<file path="src/rtl/dff_bank_rr_arbiter.sv">
// Round-robin arbiter and write sequencer for one shared W-bit register.
// Optional macro HOLD_EN adds a per-requester hold input for burst writes.
module dff_bank_rr_arbiter #(
    parameter int N = 4,
    parameter int W = 8
) (
    input  logic                 clk,
    input  logic                 reset,
    input  logic [N-1:0]         req,
    input  logic [N*W-1:0]       din,
`ifdef HOLD_EN
    input  logic [N-1:0]         hold,
`endif
    output logic [N-1:0]         gnt,
    output logic [$clog2(N)-1:0] owner,
    output logic [W-1:0]         q,
    output logic                 done,
    output logic                 abort
);

    localparam int LW = $clog2(N);

    typedef enum logic {
        IDLE,
        XFER
    } state_t;

    state_t        state;
    logic [LW-1:0] ptr;
    logic [LW-1:0] win;
    logic [LW-1:0] nptr;
    logic [W-1:0]  sel_d;

    // Winner: first set request bit at or after ptr, wrapping
    always_comb begin
        win = '0;
        for (int i = N - 1; i >= 0; i--) begin
            int j;
            j = int'(ptr) + i;
            if (j >= N) begin
                j = j - N;
            end
            if (req[j]) begin
                win = LW'(j);
            end
        end
    end

    // Pointer successor of the current owner and the owner's data lane
    always_comb begin
        nptr  = (owner == LW'(N - 1)) ? '0 : owner + 1'b1;
        sel_d = din[int'(owner)*W +: W];
    end

    // Two-state sequencer with registered grant, register and pulses
    always_ff @(posedge clk or negedge reset) begin
        if (!reset) begin
            state <= IDLE;
            gnt   <= '0;
            owner <= '0;
            q     <= '0;
            done  <= 1'b0;
            abort <= 1'b0;
            ptr   <= '0;
        end else begin
            done  <= 1'b0;
            abort <= 1'b0;
            case (state)
                IDLE: begin
                    if (|req) begin
                        gnt   <= N'(1) << win;
                        owner <= win;
                        state <= XFER;
                    end
                end
                XFER: begin
                    if (req[owner]) begin
                        q    <= sel_d;
                        done <= 1'b1;
`ifdef HOLD_EN
                        if (!hold[owner]) begin
                            gnt   <= '0;
                            ptr   <= nptr;
                            state <= IDLE;
                        end
`else
                        gnt   <= '0;
                        ptr   <= nptr;
                        state <= IDLE;
`endif
                    end else begin
                        abort <= 1'b1;
                        gnt   <= '0;
                        ptr   <= nptr;
                        state <= IDLE;
                    end
                end
                default: begin
                    gnt   <= '0;
                    state <= IDLE;
                end
            endcase
        end
    end

endmodule
</file>
<file path="config.mk">
export PLATFORM = ihp-sg13g2
export DESIGN_NAME = dff_bank_rr_arbiter
export DESIGN_NICKNAME = d
export VERILOG_FILES = /design/src/rtl/dff_bank_rr_arbiter.sv
export SDC_FILE = /design/constraint.sdc
export NUM_CORES = 1
export LEC_CHECK = 0
export BUFFER_PORTS_ARGS = -buffer_cell sg13g2_buf_2
export CELL_PAD_IN_SITES_DETAIL_PLACEMENT = 1
export CELL_PAD_IN_SITES_GLOBAL_PLACEMENT = 2
export CORE_UTILIZATION = 33
export CTS_CLUSTER_SIZE = 4
export DETAILED_ROUTE_END_ITERATION = 12
export PLACE_DENSITY_LB_ADDON = 0.1
export SLEW_MARGIN = 20
export SYNTH_ARGS = -nofsm -noshare
export SYNTH_HDL_FRONTEND = slang
export SYNTH_SLANG_ARGS = --single-unit
</file>
<file path="constraint.sdc">
create_clock -name clk -period 1.5 [get_ports clk]
set_input_delay 0.45 -clock clk [delete_from_list [all_inputs] [get_ports clk]]
set_output_delay 0.45 -clock clk [all_outputs]
set_load 0.01 [all_outputs]
</file>
<file path="ihp-sg13g2_excerpts/config.mk">
# Excerpt of ihp-sg13g2/config.mk
# The design's config.mk overrides what is set with ?=.
export DONT_USE_CELLS += \
sg13g2_lgcp_1 \
sg13g2_sighold \
sg13g2_slgcp_1 \
sg13g2_dfrbp_2
export CORE_MARGIN ?= 17.5
export PLACE_DENSITY ?= 0.65
export MIN_ROUTING_LAYER    ?= Metal2
export MAX_ROUTING_LAYER    ?= Metal5
</file>
<file path="ihp-sg13g2_excerpts/tech.lef">
# Excerpt of ihp-sg13g2/lef/sg13g2_tech.lef
LAYER Metal2
  TYPE ROUTING ;
  DIRECTION VERTICAL ;
  PITCH 0.48 ;
  WIDTH 0.20 ;
END Metal2
LAYER Metal3
  TYPE ROUTING ;
  DIRECTION HORIZONTAL ;
  PITCH 0.42 ;
  WIDTH 0.20 ;
END Metal3
LAYER Metal4
  TYPE ROUTING ;
  DIRECTION VERTICAL ;
  PITCH 0.48 ;
  WIDTH 0.20 ;
END Metal4
LAYER Metal5
  TYPE ROUTING ;
  DIRECTION HORIZONTAL ;
  PITCH 0.42 ;
  WIDTH 0.20 ;
END Metal5
# Excerpt of ihp-sg13g2/lef/sg13g2_stdcell.lef
SITE CoreSite
  CLASS CORE ;
  SIZE 0.48 BY 3.78 ;
END CoreSite
</file>
<file path="ihp-sg13g2_excerpts/setRC.tcl">
# Excerpt of ihp-sg13g2/setRC.tcl
# Resistance in kohm and capacitance in pF, per um of wire. Final timing uses extracted values instead.
set_layer_rc -layer Metal2 -resistance 2.53519E-03 -capacitance 1.69121E-04
set_layer_rc -layer Metal3 -resistance 1.54329E-03 -capacitance 1.82832E-04
set_layer_rc -layer Metal4 -resistance 6.31424E-04 -capacitance 1.66454E-04
set_layer_rc -layer Metal5 -resistance 6.84051E-04 -capacitance 8.57431E-05
set_wire_rc -signal -resistance 2.07259E-03 -capacitance 1.73072E-04
set_wire_rc -clock -resistance 2.48603E-03 -capacitance 1.44812E-04
</file>
<file path="ihp-sg13g2_excerpts/cells.lib">
/* An excerpt, not the whole library; the values are those that the flow read. Cells: for some kinds
   of gate, the type with the most instances after synthesis of run 1. Some cells of the worst setup
   path after layout of run 1 are included. Delay tables are given for some arcs of that path.
   Further tables are examples, with their first few index points only. Everything else is left out.
   */
/* ihp-sg13g2/lib/sg13g2_stdcell_typ_1p20V_25C.lib */
library (sg13g2_stdcell_typ_1p20V_25C) {
  delay_model : table_lookup;
  capacitive_load_unit (1,pf);
  leakage_power_unit : "1pW";
  time_unit : "1ns";
  voltage_unit : "1V";
  nom_temperature : 25;
  nom_voltage : 1.2;
  operating_conditions (sg13g2_stdcell_typ_1p20V_25C) {
    process : 1;
    temperature : 25;
    voltage : 1.2;
  }
  lu_table_template (TIMING_DELAY_7x7ds1) {
    variable_1 : input_net_transition;
    variable_2 : total_output_net_capacitance;
  }
  power_lut_template (passive_POWER_7x1ds1) {
    variable_1 : input_transition_time;
  }
  cell (sg13g2_buf_2) {
    area : 9.072;
    pin (X) {
      direction : "output";
      function : "A";
      timing () {
        related_pin : "A";
        timing_sense : positive_unate;
        timing_type : combinational;
        cell_rise (TIMING_DELAY_7x7ds1) {
          index_1 ("0.0186, 0.0966, 0.174, 0.3294, 0.6408, 1.263, 2.5074");
          index_2 ("0.001, 0.0468, 0.078, 0.1296, 0.216, 0.36, 0.6");
          values ( \
            "0.0560683, 0.126202, 0.169967, 0.241918, 0.362315, 0.562233, 0.895548", \
            "0.0935084, 0.164723, 0.20844, 0.280341, 0.400506, 0.601202, 0.934418", \
            "0.117733, 0.190429, 0.234213, 0.306203, 0.42641, 0.626761, 0.960431", \
            "0.152792, 0.229717, 0.272788, 0.344359, 0.46425, 0.664215, 0.997503", \
            "0.200937, 0.287749, 0.330368, 0.401223, 0.520785, 0.719891, 1.05289", \
            "0.26609, 0.368462, 0.411913, 0.48229, 0.601108, 0.800279, 1.13212", \
            "0.354724, 0.48041, 0.528316, 0.600564, 0.719995, 0.917843, 1.24889" \
          );
        }
      }
    }
    pin (A) {
      direction : "input";
      capacitance : 0.00261926;
    }
  }
  cell (sg13g2_dfrbpq_1) {
    area : 48.9888;
    cell_leakage_power : 510.516;
    pin (Q) {
      direction : "output";
      function : "IQ";
      timing () {
        related_pin : "CLK";
        timing_sense : non_unate;
        timing_type : rising_edge;
        cell_rise (TIMING_DELAY_7x7ds1) {
          index_1 ("0.0186, 0.0966, 0.174, 0.3294, 0.6408, 1.263, 2.5074");
          index_2 ("0.001, 0.0234, 0.039, 0.0648, 0.108, 0.18, 0.3");
          values ( \
            "0.156312, 0.221556, 0.264872, 0.336742, 0.456284, 0.655461, 0.98727", \
            "0.193883, 0.259702, 0.303134, 0.374646, 0.494267, 0.693571, 1.02603", \
            "0.219552, 0.28525, 0.328671, 0.400172, 0.519756, 0.718981, 1.05283", \
            "0.258003, 0.323679, 0.367198, 0.438686, 0.558207, 0.75734, 1.0894", \
            "0.313349, 0.378983, 0.422406, 0.494019, 0.613563, 0.812697, 1.14462", \
            "0.389671, 0.455303, 0.498808, 0.570266, 0.689911, 0.889149, 1.22102", \
            "0.492522, 0.55849, 0.601935, 0.673454, 0.793027, 0.992345, 1.32417" \
          );
        }
      }
    }
    pin (CLK) {
      direction : "input";
      capacitance : 0.00276968;
      internal_power () {
        rise_power (passive_POWER_7x1ds1) {
          index_1 ("0.0186, 0.0966");
          values ( \
            "0.0110468, 0.0106605" \
          );
        }
      }
    }
    pin (D) {
      direction : "input";
      capacitance : 0.00141962;
    }
    pin (RESET_B) {
      direction : "input";
      capacitance : 0.00508666;
    }
    ff (IQ,IQN) {
      clear : "RESET_B'";
      clocked_on : "CLK";
      next_state : "D";
    }
  }
  cell (sg13g2_mux2_1) {
    area : 18.144;
    cell_leakage_power : 246.339;
    pin (X) {
      direction : "output";
      function : "(!S*A0)+(S*A1)";
    }
    pin (A0) {
      direction : "input";
      capacitance : 0.00278055;
    }
    pin (A1) {
      direction : "input";
      capacitance : 0.00288461;
    }
    pin (S) {
      direction : "input";
      capacitance : 0.00505031;
    }
  }
  cell (sg13g2_o21ai_1) {
    area : 9.072;
    cell_leakage_power : 126.64;
    pin (Y) {
      direction : "output";
      function : "!((A1+A2)*B1)";
    }
    pin (A1) {
      direction : "input";
      capacitance : 0.00337155;
    }
    pin (A2) {
      direction : "input";
      capacitance : 0.0033406;
    }
    pin (B1) {
      direction : "input";
      capacitance : 0.00320963;
    }
  }
}
</file>
; Yosys cells after proc, flatten, opt, wreduce, memory -nomap -nowiden
; Cells that the tools add are included.
[op_classes]
add_sub_neg = 8
order_cmp = 9
eq_ne = 2
n_shift = 2
n_mux = 31
bitwise = 1
reduce_logical = 3
[op_table]
columns = op, n
row1 = "< comparator 32 x 4 -> 1 bit, second input constant", 4
row2 = 2-to-1 mux 32 bit, 4
row3 = variable part select 32 x 6 -> 8 bit, 1
row4 = 2-to-1 mux 1 bit, 14
row5 = "subtractor 3 x 3 -> 4 bit, second input constant", 3
row6 = binary-select mux 1 bit (select 2 bit), 5
row7 = 2-to-1 mux 2 bit, 5
row8 = ">= comparator 3 bit, second input constant", 3
row9 = case mux 4 bit (2 select lines), 1
row10 = "adder 2 x 2 -> 3 bit, second input constant", 2
row11 = 2-to-1 mux 4 bit, 1
row12 = AND reduction 2 bit, 2
row13 = OR reduction 4 bit, 1
row14 = "left shift 1 x 2 -> 4 bit, first input constant", 1
row15 = "subtractor 2 x 3 -> 4 bit, second input constant", 1
row16 = "adder 2 x 1 -> 3 bit, second input constant", 1
row17 = ">= comparator 2 x 3 -> 1 bit, second input constant", 1
row18 = "< comparator 2 x 3 -> 1 bit, second input constant", 1
row19 = "adder 2 x 1 -> 2 bit, second input constant", 1
row20 = "== test 2 bit, second input constant", 1
row21 = "!= test 2 bit, second input constant", 1
row22 = case mux 1 bit (2 select lines), 1
row23 = NOT 1 bit, 1
[word_totals]
ff_bits = 19
input_bits = 38
out_inout_bits = 16
wordCells = 63

; Depth between registers and ports, before layout
; Gate-level depths: netlist of run 1.
[depth]
depth_word = 13
mapped_depth = 4

; Worst setup path before layout of run 1
; Ideal clock, no wire load.
[synth_path]
path_kind = input port to flip-flop
startpoint = input port req[3]
endpoint = register q[0]
setup_time_ns = 0.122
arrival_ns = 0.918
required_time_ns = 1.378
setup_slack_ns = 0.460
cell_stages = 4
n_path_buf = 1
cell_sequence = mux4_1 > nand2_2 > buf_8 > mux2_1
[synth_via]
elab_chain_cells = 3
[synth_lines]
columns = element, line
row1 = start: declaration, 9  ; input logic [N-1:0] req,
row2 = binary-select mux 1 bit (select 2 bit), 77  ; if (req[owner]) begin
row3 = 2-to-1 mux 1 bit (not written as such), 77
row4 = AND reduction 2 bit (no line), --
row5 = end signal: assignment, 78  ; q <= sel_d;
row6 = end: declaration, 16  ; output logic [W-1:0] q,
; No other way between the ends. The select of a mux whose other input is x is not followed.
; A chain may end at the register's enable or synchronous reset.

; Worst setup path in the final report of run 1
[layout_path]
startpoint = register owner[0]
endpoint = output port owner[0]
[layout_lines]
columns = element, line
row1 = start: declaration, 15  ; output logic [$clog2(N)-1:0] owner,
row2 = start signal: assignment, 72  ; owner <= win;
; No word-level cell between the ends.

; Cells and area after synthesis of run 1, for the excerpt's cell types
[synth_cell_usage]
columns = cell_type, n, total_area_um2
row1 = dfrbpq_1, 19, 930.8
row2 = mux2_1, 10, 181.4
row3 = o21ai_1, 7, 63.5
row4 = buf_2, 1, 9.1
row5 = other types (18), 42, 680.4
row6 = all cells, 79, 1865.2

; Slew, load and delay along the final worst setup path of run 1
; Loads are pin plus wire capacitance. Wire resistance can move a delay away from a plain table lookup.
[layout_launch]
path_kind = flip-flop to output port
launch_clock_arrival_ns = 0.1858
[layout_path_arcs]
columns = cell_type, pins, edges, wire_delay_in_ns, in_slew_ns, output_load_pF, cell_delay_ns
row1 = dfrbpq_1, CLK->Q, rise->rise, 0.0000, 0.0405, 0.0559, 0.3216
row2 = buf_2, A->X, rise->rise, 0.0016, 0.2307, 0.0118, 0.1480
[layout_capture]
arrival_ns = 0.6571
required_time_ns = 1.0500
setup_slack_ns = 0.3929

==> qor.yml, run 1 <==
outcome: "finished clean"
slew_headroom_pct: 90.8
end_kind: "output pin"
initial_core_util_pct: 34.7
maxCapViolCount: 0
synth_area_um2: 1870
antenna_found_initial: 0
syn_nets: 117
pre_cts_ws_ns: 0.229
p_comb_share_pct: 37.0
max_clock_freq_mhz: 903
synth_top_area_cell: "dfrbpq_1"
placementRows: 19
synth_area_leaders: "dfrbpq_1 50%, mux4_1 18%, mux2_1 9.7%"
crit_required_ns: 1.05
crit_family: "flip-flops"
critical_path.endpoint: "owner[0]"
drive_gt1_share_pct: 45.0
setup_viol: 0
yosysWarnings: 1
post_dp_cell_area_um2: 2330
clockPowerShare_pct: 11.3
grt_pass1_vias: 936
synth-main-ff-cell: "dfrbpq_1"
critPathBufInv: 1
path_clk_slew_ns: 0.04
vias: 811
worst_r2r_endpoint: "q[6]"
die_h_um: 110
hold_path_class: "reg2reg"
crit_cells: 1
worst_clock_skew_ns: 0.00294
wirelength_mm: 4.23
cts.repair.resized: 0
tap-cell-count: 0
p_int_w: 0.00160
drv_fanout: 0
postLayoutCellArea_um2: 2410
grt_max_degree: 9
hold_violations: 0
synth_top_area_share_pct: 49.9
ys_seq_elements: 19
htree_levels: 2
antenna_cells: 0
cts_sinks: 19
io_buffers: 53
seq_area_frac_synth_pct: 49.9
hold_buffers: 0
syn_inst: 79
leakage_nw: 189
tritoncts: "done"
nets: 179
drt_iter0_drc: 54
rsz0062_at_grt: "false"
p_sw_share_pct: 24.1
period_needed_ns: 1.11
max-vdd-ir-drop_mv: 2.93
avgRoutedWirePerCell_um: 30.2
ff2ff_path_depth: 4
syn_area_per_cell_um2: 23.6
fill_cells: 365
crit_path_start: "owner[0]"
clk_latency_ns: 0.19
period_share_pct: 73.8
slowest_stage: "dfrbpq_1"
p_switching_w: 0.000508
cts_root_buf: "buf_4"
pwr-share-seq_pct: 51.7
holdWs_ns: 0.285
drv_slew: 0
place_congestion: 0.496
core_area_um2: 5380
yosysMostFrequentCell: "dfrbpq_1"
synth.distinct_cells: 22
setup_ws_ns: 0.393
crit_type: "reg2out"
dieArea_um2: 12100
powerDensity_nw_per_um2: 873
numCtsBuffers: 5
crit_fanout: 8
grt_pass1_wl_mm: 6.50
timing.rr.start: "owner[1]"
boundaryPins: 54
ff2ff_setup_slack_ns: 0.42
via_per_inst: 5.79
dr.pass1.iters: 4
worstPathArrival_ns: 0.66
post-dp-hpwl_mm: 3.48
drc_errors: 0
tightestPinTransition_ns: 0.231
cp-start-kind: "flip-flop"
tns_ns: 0
grt-ovfl-total: 0
postCtsSetupBuffers: 0
cts_buffer_depth: 2
slowest_delay_ns: 0.32
ant_nets: 0
die_w_um: 110
power.total_w: 0.00210
ys_top_cells_by_count: "19 x dfrbpq_1, 10 x mux2_1, 9 x mux4_1"
grt_use_total_pct: 5.07
area_delta_synth_final_pct: 29.2
cp_cell_sequence: "buf_2"
## cells in the final DEF (no fill, tap or decap), types with 4 or more instances in the layout
cell | Yosys | routed
buf_1 | 0 | 4
mux2_1 | 10 | 10
mux4_1 | 9 | 9
dfrbpq_1 | 19 | 19
buf_2 | 1 | 55
nor2_1 | 4 | 4
buf_4 | 2 | 5
o21ai_1 | 7 | 7
nand2_1 | 5 | 5
a21oi_1 | 4 | 4
inv_1 | 4 | 5
## per-layer routing
metal	GRT usage [%]	routed length [µm]
Metal4	0	8
Metal3	8.25	1900
Metal5	0	0
Metal2	12.6	2330
## worst min-delay path by stage
| stage | start | to | cells after the start |
|---|---|---|---|
| final | gnt[3] | gnt[3] | 2 |
| after global routing | gnt[0] | gnt[0] | 2 |
| after CTS | gnt[3] | gnt[3] | 2 |
| after detailed placement | gnt[3] | gnt[3] | 2 |
| after global placement | gnt[2] | gnt[2] | 2 |
| after floorplan | gnt[0] | gnt[0] | 2 |
## power by group through the flow
stage	sequential [W]	clock [W]	combinational (W)
after floorplan	0.00109	0	0.000552
after global placement	0.00110	0	0.000789
after detailed placement	0.00110	0	0.000792
after CTS	0.00110	0.000245	0.000796
after global routing	0.00112	0.000267	0.000848
final	0.00109	0.000237	0.000778
## cell type report
type                       count  area, µm²  share of cell area, %
timing repair buffer          59        528                   21.9
inverter                       4       21.8                  0.904
clock inverter                 1       5.44                  0.226
sequential                    19        931                   38.6
clock buffer                   5       72.6                   3.01
multi-input combinational     52        851                   35.3
## state kept, by name, summed over array words and instances, names as in the netlist
register and cells:
owner 2, done 1, abort 1, gnt 4, ptr 2, q 8
state 1
## through the flow
stage	util, %	instances
6_report	44.8	140
5_1_grt	44.8	140
4_1_cts	44.8	140
3_5_place_dp	43.4	134
3_3_place_gp	43.4	134
2_1_floorplan	-	79
## kinds of logic after synthesis
| kind of cell | after synthesis | share of synthesized area (%) |
|---|---|---|
| xor+xnor | 1 | 0.778 |
| compound gates | 11 | 5.35 |
| buf+inv | 8 | 4.47 |
| mux | 19 | 28.1 |
| flops | 19 | 49.9 |
| simple gates | 21 | 11.4 |
Note: power is estimated with default switching activity, not from simulation.
==> inputs of run 2 (changes only) <==
- CORE_UTILIZATION: 33 -> 31
- clock period: 1.5 -> 1.1 ns (I/O delays scaled with it)
==> qor.yml, run 2 (synthesis gave the netlist of run 1 again) <==
outcome: "finished clean"
cts_root_buf: "buf_4"
top_regs: "q x8, gnt x4"
postCtsSetupBuffers: 0
post_dp_cell_area_um2: 2370
tns_ns: 0
crit_required_ns: 0.77
drt-metal2-wl_mm: 2.51
path_clk_slew_ns: 0.04
grt_use_total_pct: 4.94
htree_levels: 2
placementRows: 20
maxCapViolCount: 0
crit_fanout: 7
end_kind: "output pin"
slowest_stage: "dfrbpq_1"
grt_pass1_wl_mm: 6.57
max-vdd-ir-drop_mv: 4.86
grt_max_degree: 9
slowest_delay_ns: 0.22
boundaryPins: 54
drc_errors: 0
drv_slew: 0
crit_family: "buffers and inverters"
metal4_length_um: 0
place_congestion: 0.503
dieArea_um2: 12700
leakage_nw: 217
max_clock_freq_mhz: 987
critPathBufInv: 2
hold_violations: 0
largest_reg_flops: 8
worst_clock_skew_ns: 0.00457
antenna_found_initial: 0
powerDensity_nw_per_um2: 1200
post-dp-hpwl_mm: 3.68
crit_cells: 2
cts_sinks: 19
tritoncts: "done"
instances_no_fill: 142
rsz0062_at_grt: "false"
tap-cell-count: 0
period_share_pct: 92.1
fill_cells: 394
worstPathArrival_ns: 0.68
hold_path_class: "reg2reg"
final_cell_mix: "56 x buf_2, 19 x dfrbpq_1, 10 x mux2_1, 9 x mux4_1, 7 x o21ai_1"
vias: 810
dr.pass1.iters: 3
io_buffers: 53
regMostFlops: "q"
hold_depth: 2
drv_fanout: 0
via_per_inst: 5.70
cp_cell_sequence: "buf_2 -> buf_2"
avgRoutedWirePerCell_um: 31.2
core_area_um2: 5840
area_delta_synth_final_pct: 31.3
tightestPinTransition_ns: 0.167
ff2ff_path_depth: 4
slew_headroom_pct: 93.4
top_layer: "Metal3"
ant_nets: 0
grt-ovfl-total: 0
crit_type: "reg2out"
die_h_um: 113
cts.repair.resized: 0
postLayoutCellArea_um2: 2450
wirelength_mm: 4.43
clk_latency_ns: 0.19
setup_viol: 0
place_inst: 136
period_needed_ns: 1.01
initial_core_util_pct: 31.9
cts_buffer_depth: 2
ff2ff_setup_slack_ns: 0.12
nets: 181
grt_pass1_vias: 933
numCtsBuffers: 5
drt_iter0_drc: 40
hold_buffers: 0
wl_metal3_mm: 1.92
drive_gt1_share_pct: 46.5
layout_commonest_cell: "buf_2"
die_w_um: 113
power.total_w: 0.00294
multi_input_area_um2: 851
cpMostUsedCell: "buf_2"
register_area_um2: 931
cp-start-kind: "flip-flop"
antenna_cells: 0
-- run 2: cell types whose count changed in the layout (fill, tap and decap cells not counted) --
cell	delta
buf_4	+1
buf_2	+1
buf_8	+1
buf_1	-1
-- run 2: routing by layer --
metal,vias to the layer above,global-route usage (%)
Metal1,444,-
Metal2,366,12.8
Metal3,0,7.60
Metal4,0,0
Metal5,-,0
-- run 2: worst register-to-register path: cells and delay by family (launching register included) --
kind | cells | stage delay [ns]
buf+inv | 2 | 0.36
mux | 2 | 0.29
flops | 1 | 0.22
-- run 2: report_power, final --
part / switching (W) / internal [W]
sequential: 0.000119 / 0.00133
clock: 0.000156 / 0.000170
combinational: 0.000452 / 0.000713
-- run 2: path summary, 6_finish.rpt --
path,from,endpoint
worst max register to register,owner[1],q[4]
worst min register to register,gnt[0],gnt[0]
worst min-delay path,gnt[0],gnt[0]
worst max-delay path,owner[1],owner[1]
max in group asynchronous,reset,q[4]
min in group asynchronous,reset,gnt[2]
-- run 2: stage by stage --
step,hold WS [ns],utilization [%],worst slack [ns]
2_1_floorplan,0.288,-,0.180
3_3_place_gp,0.273,40.6,0.0430
3_5_place_dp,0.283,40.6,0.0126
4_1_cts,0.294,41.9,0.0692
5_1_grt,0.303,41.9,0.0305
6_report,0.291,41.9,0.0866
-- run 2: area by class of cell --
cell class              instances  share of cell area [%]
clock buffers                   5                    2.96
clock inverters                 1                   0.222
inverters                       4                   0.889
multi-input cells              52                    34.7
flip-flops and latches         19                    38.0
repair buffers                 61                    23.2
==> inputs of run 3 (changes only) <==
- CELL_PAD_IN_SITES_DETAIL_PLACEMENT: 1 -> 0
- CELL_PAD_IN_SITES_GLOBAL_PLACEMENT: 2 -> 1
- CORE_UTILIZATION: 31 -> 38
- TNS_END_PERCENT: default -> 5
==> qor.yml, run 3 (synthesis gave the netlist of run 1 again) <==
p_sw_share_pct: 24.1
powerDensity_nw_per_um2: 1180
worst_r2r_endpoint: "q[7]"
hold_violations: 0
metal4_length_um: 1
outcome: "finished clean"
post-dp-hpwl_mm: 3.36
cts_buffer_depth: 2
p_comb_share_pct: 39.3
grt_max_degree: 8
cts.repair.resized: 0
grt_pass1_vias: 912
nets: 183
area_delta_synth_final_pct: 31.6
worst_clock_skew_ns: 0.00636
grt_pass1_wl_mm: 6.18
min_to: "gnt[2]"
end_kind: "output pin"
avgRoutedWirePerCell_um: 27.3
drt-metal2-wl_mm: 2.14
ant_nets: 0
largest_reg_flops: 8
leakage_nw: 154
hold_path_class: "reg2reg"
p_switching_w: 0.000700
drt_iter0_drc: 22
dr.pass1.iters: 4
final_cell_mix: "55 x buf_2, 19 x dfrbpq_1, 10 x mux2_1, 9 x mux4_1"
core_area_um2: 4740
register_area_um2: 931
holdWs_ns: 0.286
drive_gt1_share_pct: 44.4
boundaryPins: 54
maxCapViolCount: 0
crit_fanout: 6
antenna_found_initial: 0
drv_slew: 0
grt_use_total_pct: 5.36
p_int_w: 0.00221
tightestPinTransition_ns: 0.219
ff2ff_path_depth: 3
fill_cells: 282
postLayoutCellArea_um2: 2450
path_clk_slew_ns: 0.04
setup_viol: 0
multi_input_area_um2: 851
regMostFlops: "q"
worstPathArrival_ns: 0.69
die_h_um: 105
clockPowerShare_pct: 11.2
placementRows: 18
numCtsBuffers: 5
drc_errors: 0
max-vdd-ir-drop_mv: 10.2
layout_commonest_cell: "buf_2"
crit_type: "reg2out"
wl_metal3_mm: 1.79
cts_root_buf: "buf_4"
vias: 803
drv_fanout: 0
tritoncts: "done"
cp-start-kind: "flip-flop"
die_w_um: 105
top_regs: "q x8, gnt x4"
period_share_pct: 92.9
postCtsSetupBuffers: 0
initial_core_util_pct: 39.4
ff2ff_setup_slack_ns: 0.16
timing.rr.start: "owner[0]"
dieArea_um2: 11000
period_needed_ns: 1.02
grt-ovfl-total: 0
io_buffers: 53
htree_levels: 2
clk_latency_ns: 0.19
pwr-share-seq_pct: 49.4
hold_depth: 2
slew_headroom_pct: 91.2
cts_sinks: 19
rsz0062_at_grt: "false"
place_congestion: 0.510
hp-start: "gnt[2]"
tns_ns: 0
post_dp_cell_area_um2: 2380
crit_required_ns: 0.77
via_per_inst: 5.58
hold_buffers: 0
antenna_cells: 0
wirelength_mm: 3.93
max_clock_freq_mhz: 978
tap-cell-count: 0
run 3: changes by cell type in the layout (fill, tap and decap cells not counted):
cell	previous run	this run
buf_2	56	55
buf_4	6	5
buf_1	3	7
run 3: metal layers:
metal / track usage [%] / part of all wire, %
Metal5: 0 / 0
Metal4: 0 / 0.025
Metal3: 8.48 / 46
Metal2: 13.6 / 54
run 3: layout make-up:
class / instances / area share (%)
clock inverters: 1 / 0.222
inverters: 4 / 0.887
repair buffers: 63 / 23.4
flip-flops and latches: 19 / 37.9
multi-input cells: 52 / 34.7
clock buffers: 5 / 2.96
run 3: how the worst max path moves through the flow:
stage | end | start | slack (ns) | cells past startpoint
2_1_floorplan | q[0] | req[3] | 0.18 | 4
3_3_place_gp | q[7] | req[3] | 0.02 | 5
3_5_place_dp | q[1] | req[3] | 0.01 | 5
4_1_cts | owner[0] | owner[0] | 0.06 | 2
5_1_grt | owner[0] | owner[0] | 0.02 | 2
6_report | owner[0] | owner[0] | 0.08 | 2
run 3: per-stage QoR:
stage,util (%),setup slack (ns),total power [W],cells
final,51.8,0.0778,0.00291,144
after CTS,51.8,0.0635,0.00294,144
after global routing,51.8,0.0176,0.00308,144
after detailed placement,50.2,0.0102,0.00261,138
after floorplan,-,0.180,0.00224,79
after global placement,50.2,0.0196,0.00260,138
run 3: power by group through the flow:
stage          Clock [W]  Sequential (W)  Combinational [W]
2_1_floorplan          0         0.00149           0.000753
3_3_place_gp           0         0.00146            0.00114
3_5_place_dp           0         0.00145            0.00116
4_1_cts         0.000335         0.00144            0.00116
5_1_grt         0.000364         0.00147            0.00124
6_report        0.000326         0.00144            0.00114
run 3: critical path, cell delays in order (launching register included):
cell and delay, ns:
dfrbpq_1 0.21, buf_2 0.18, buf_2 0.13
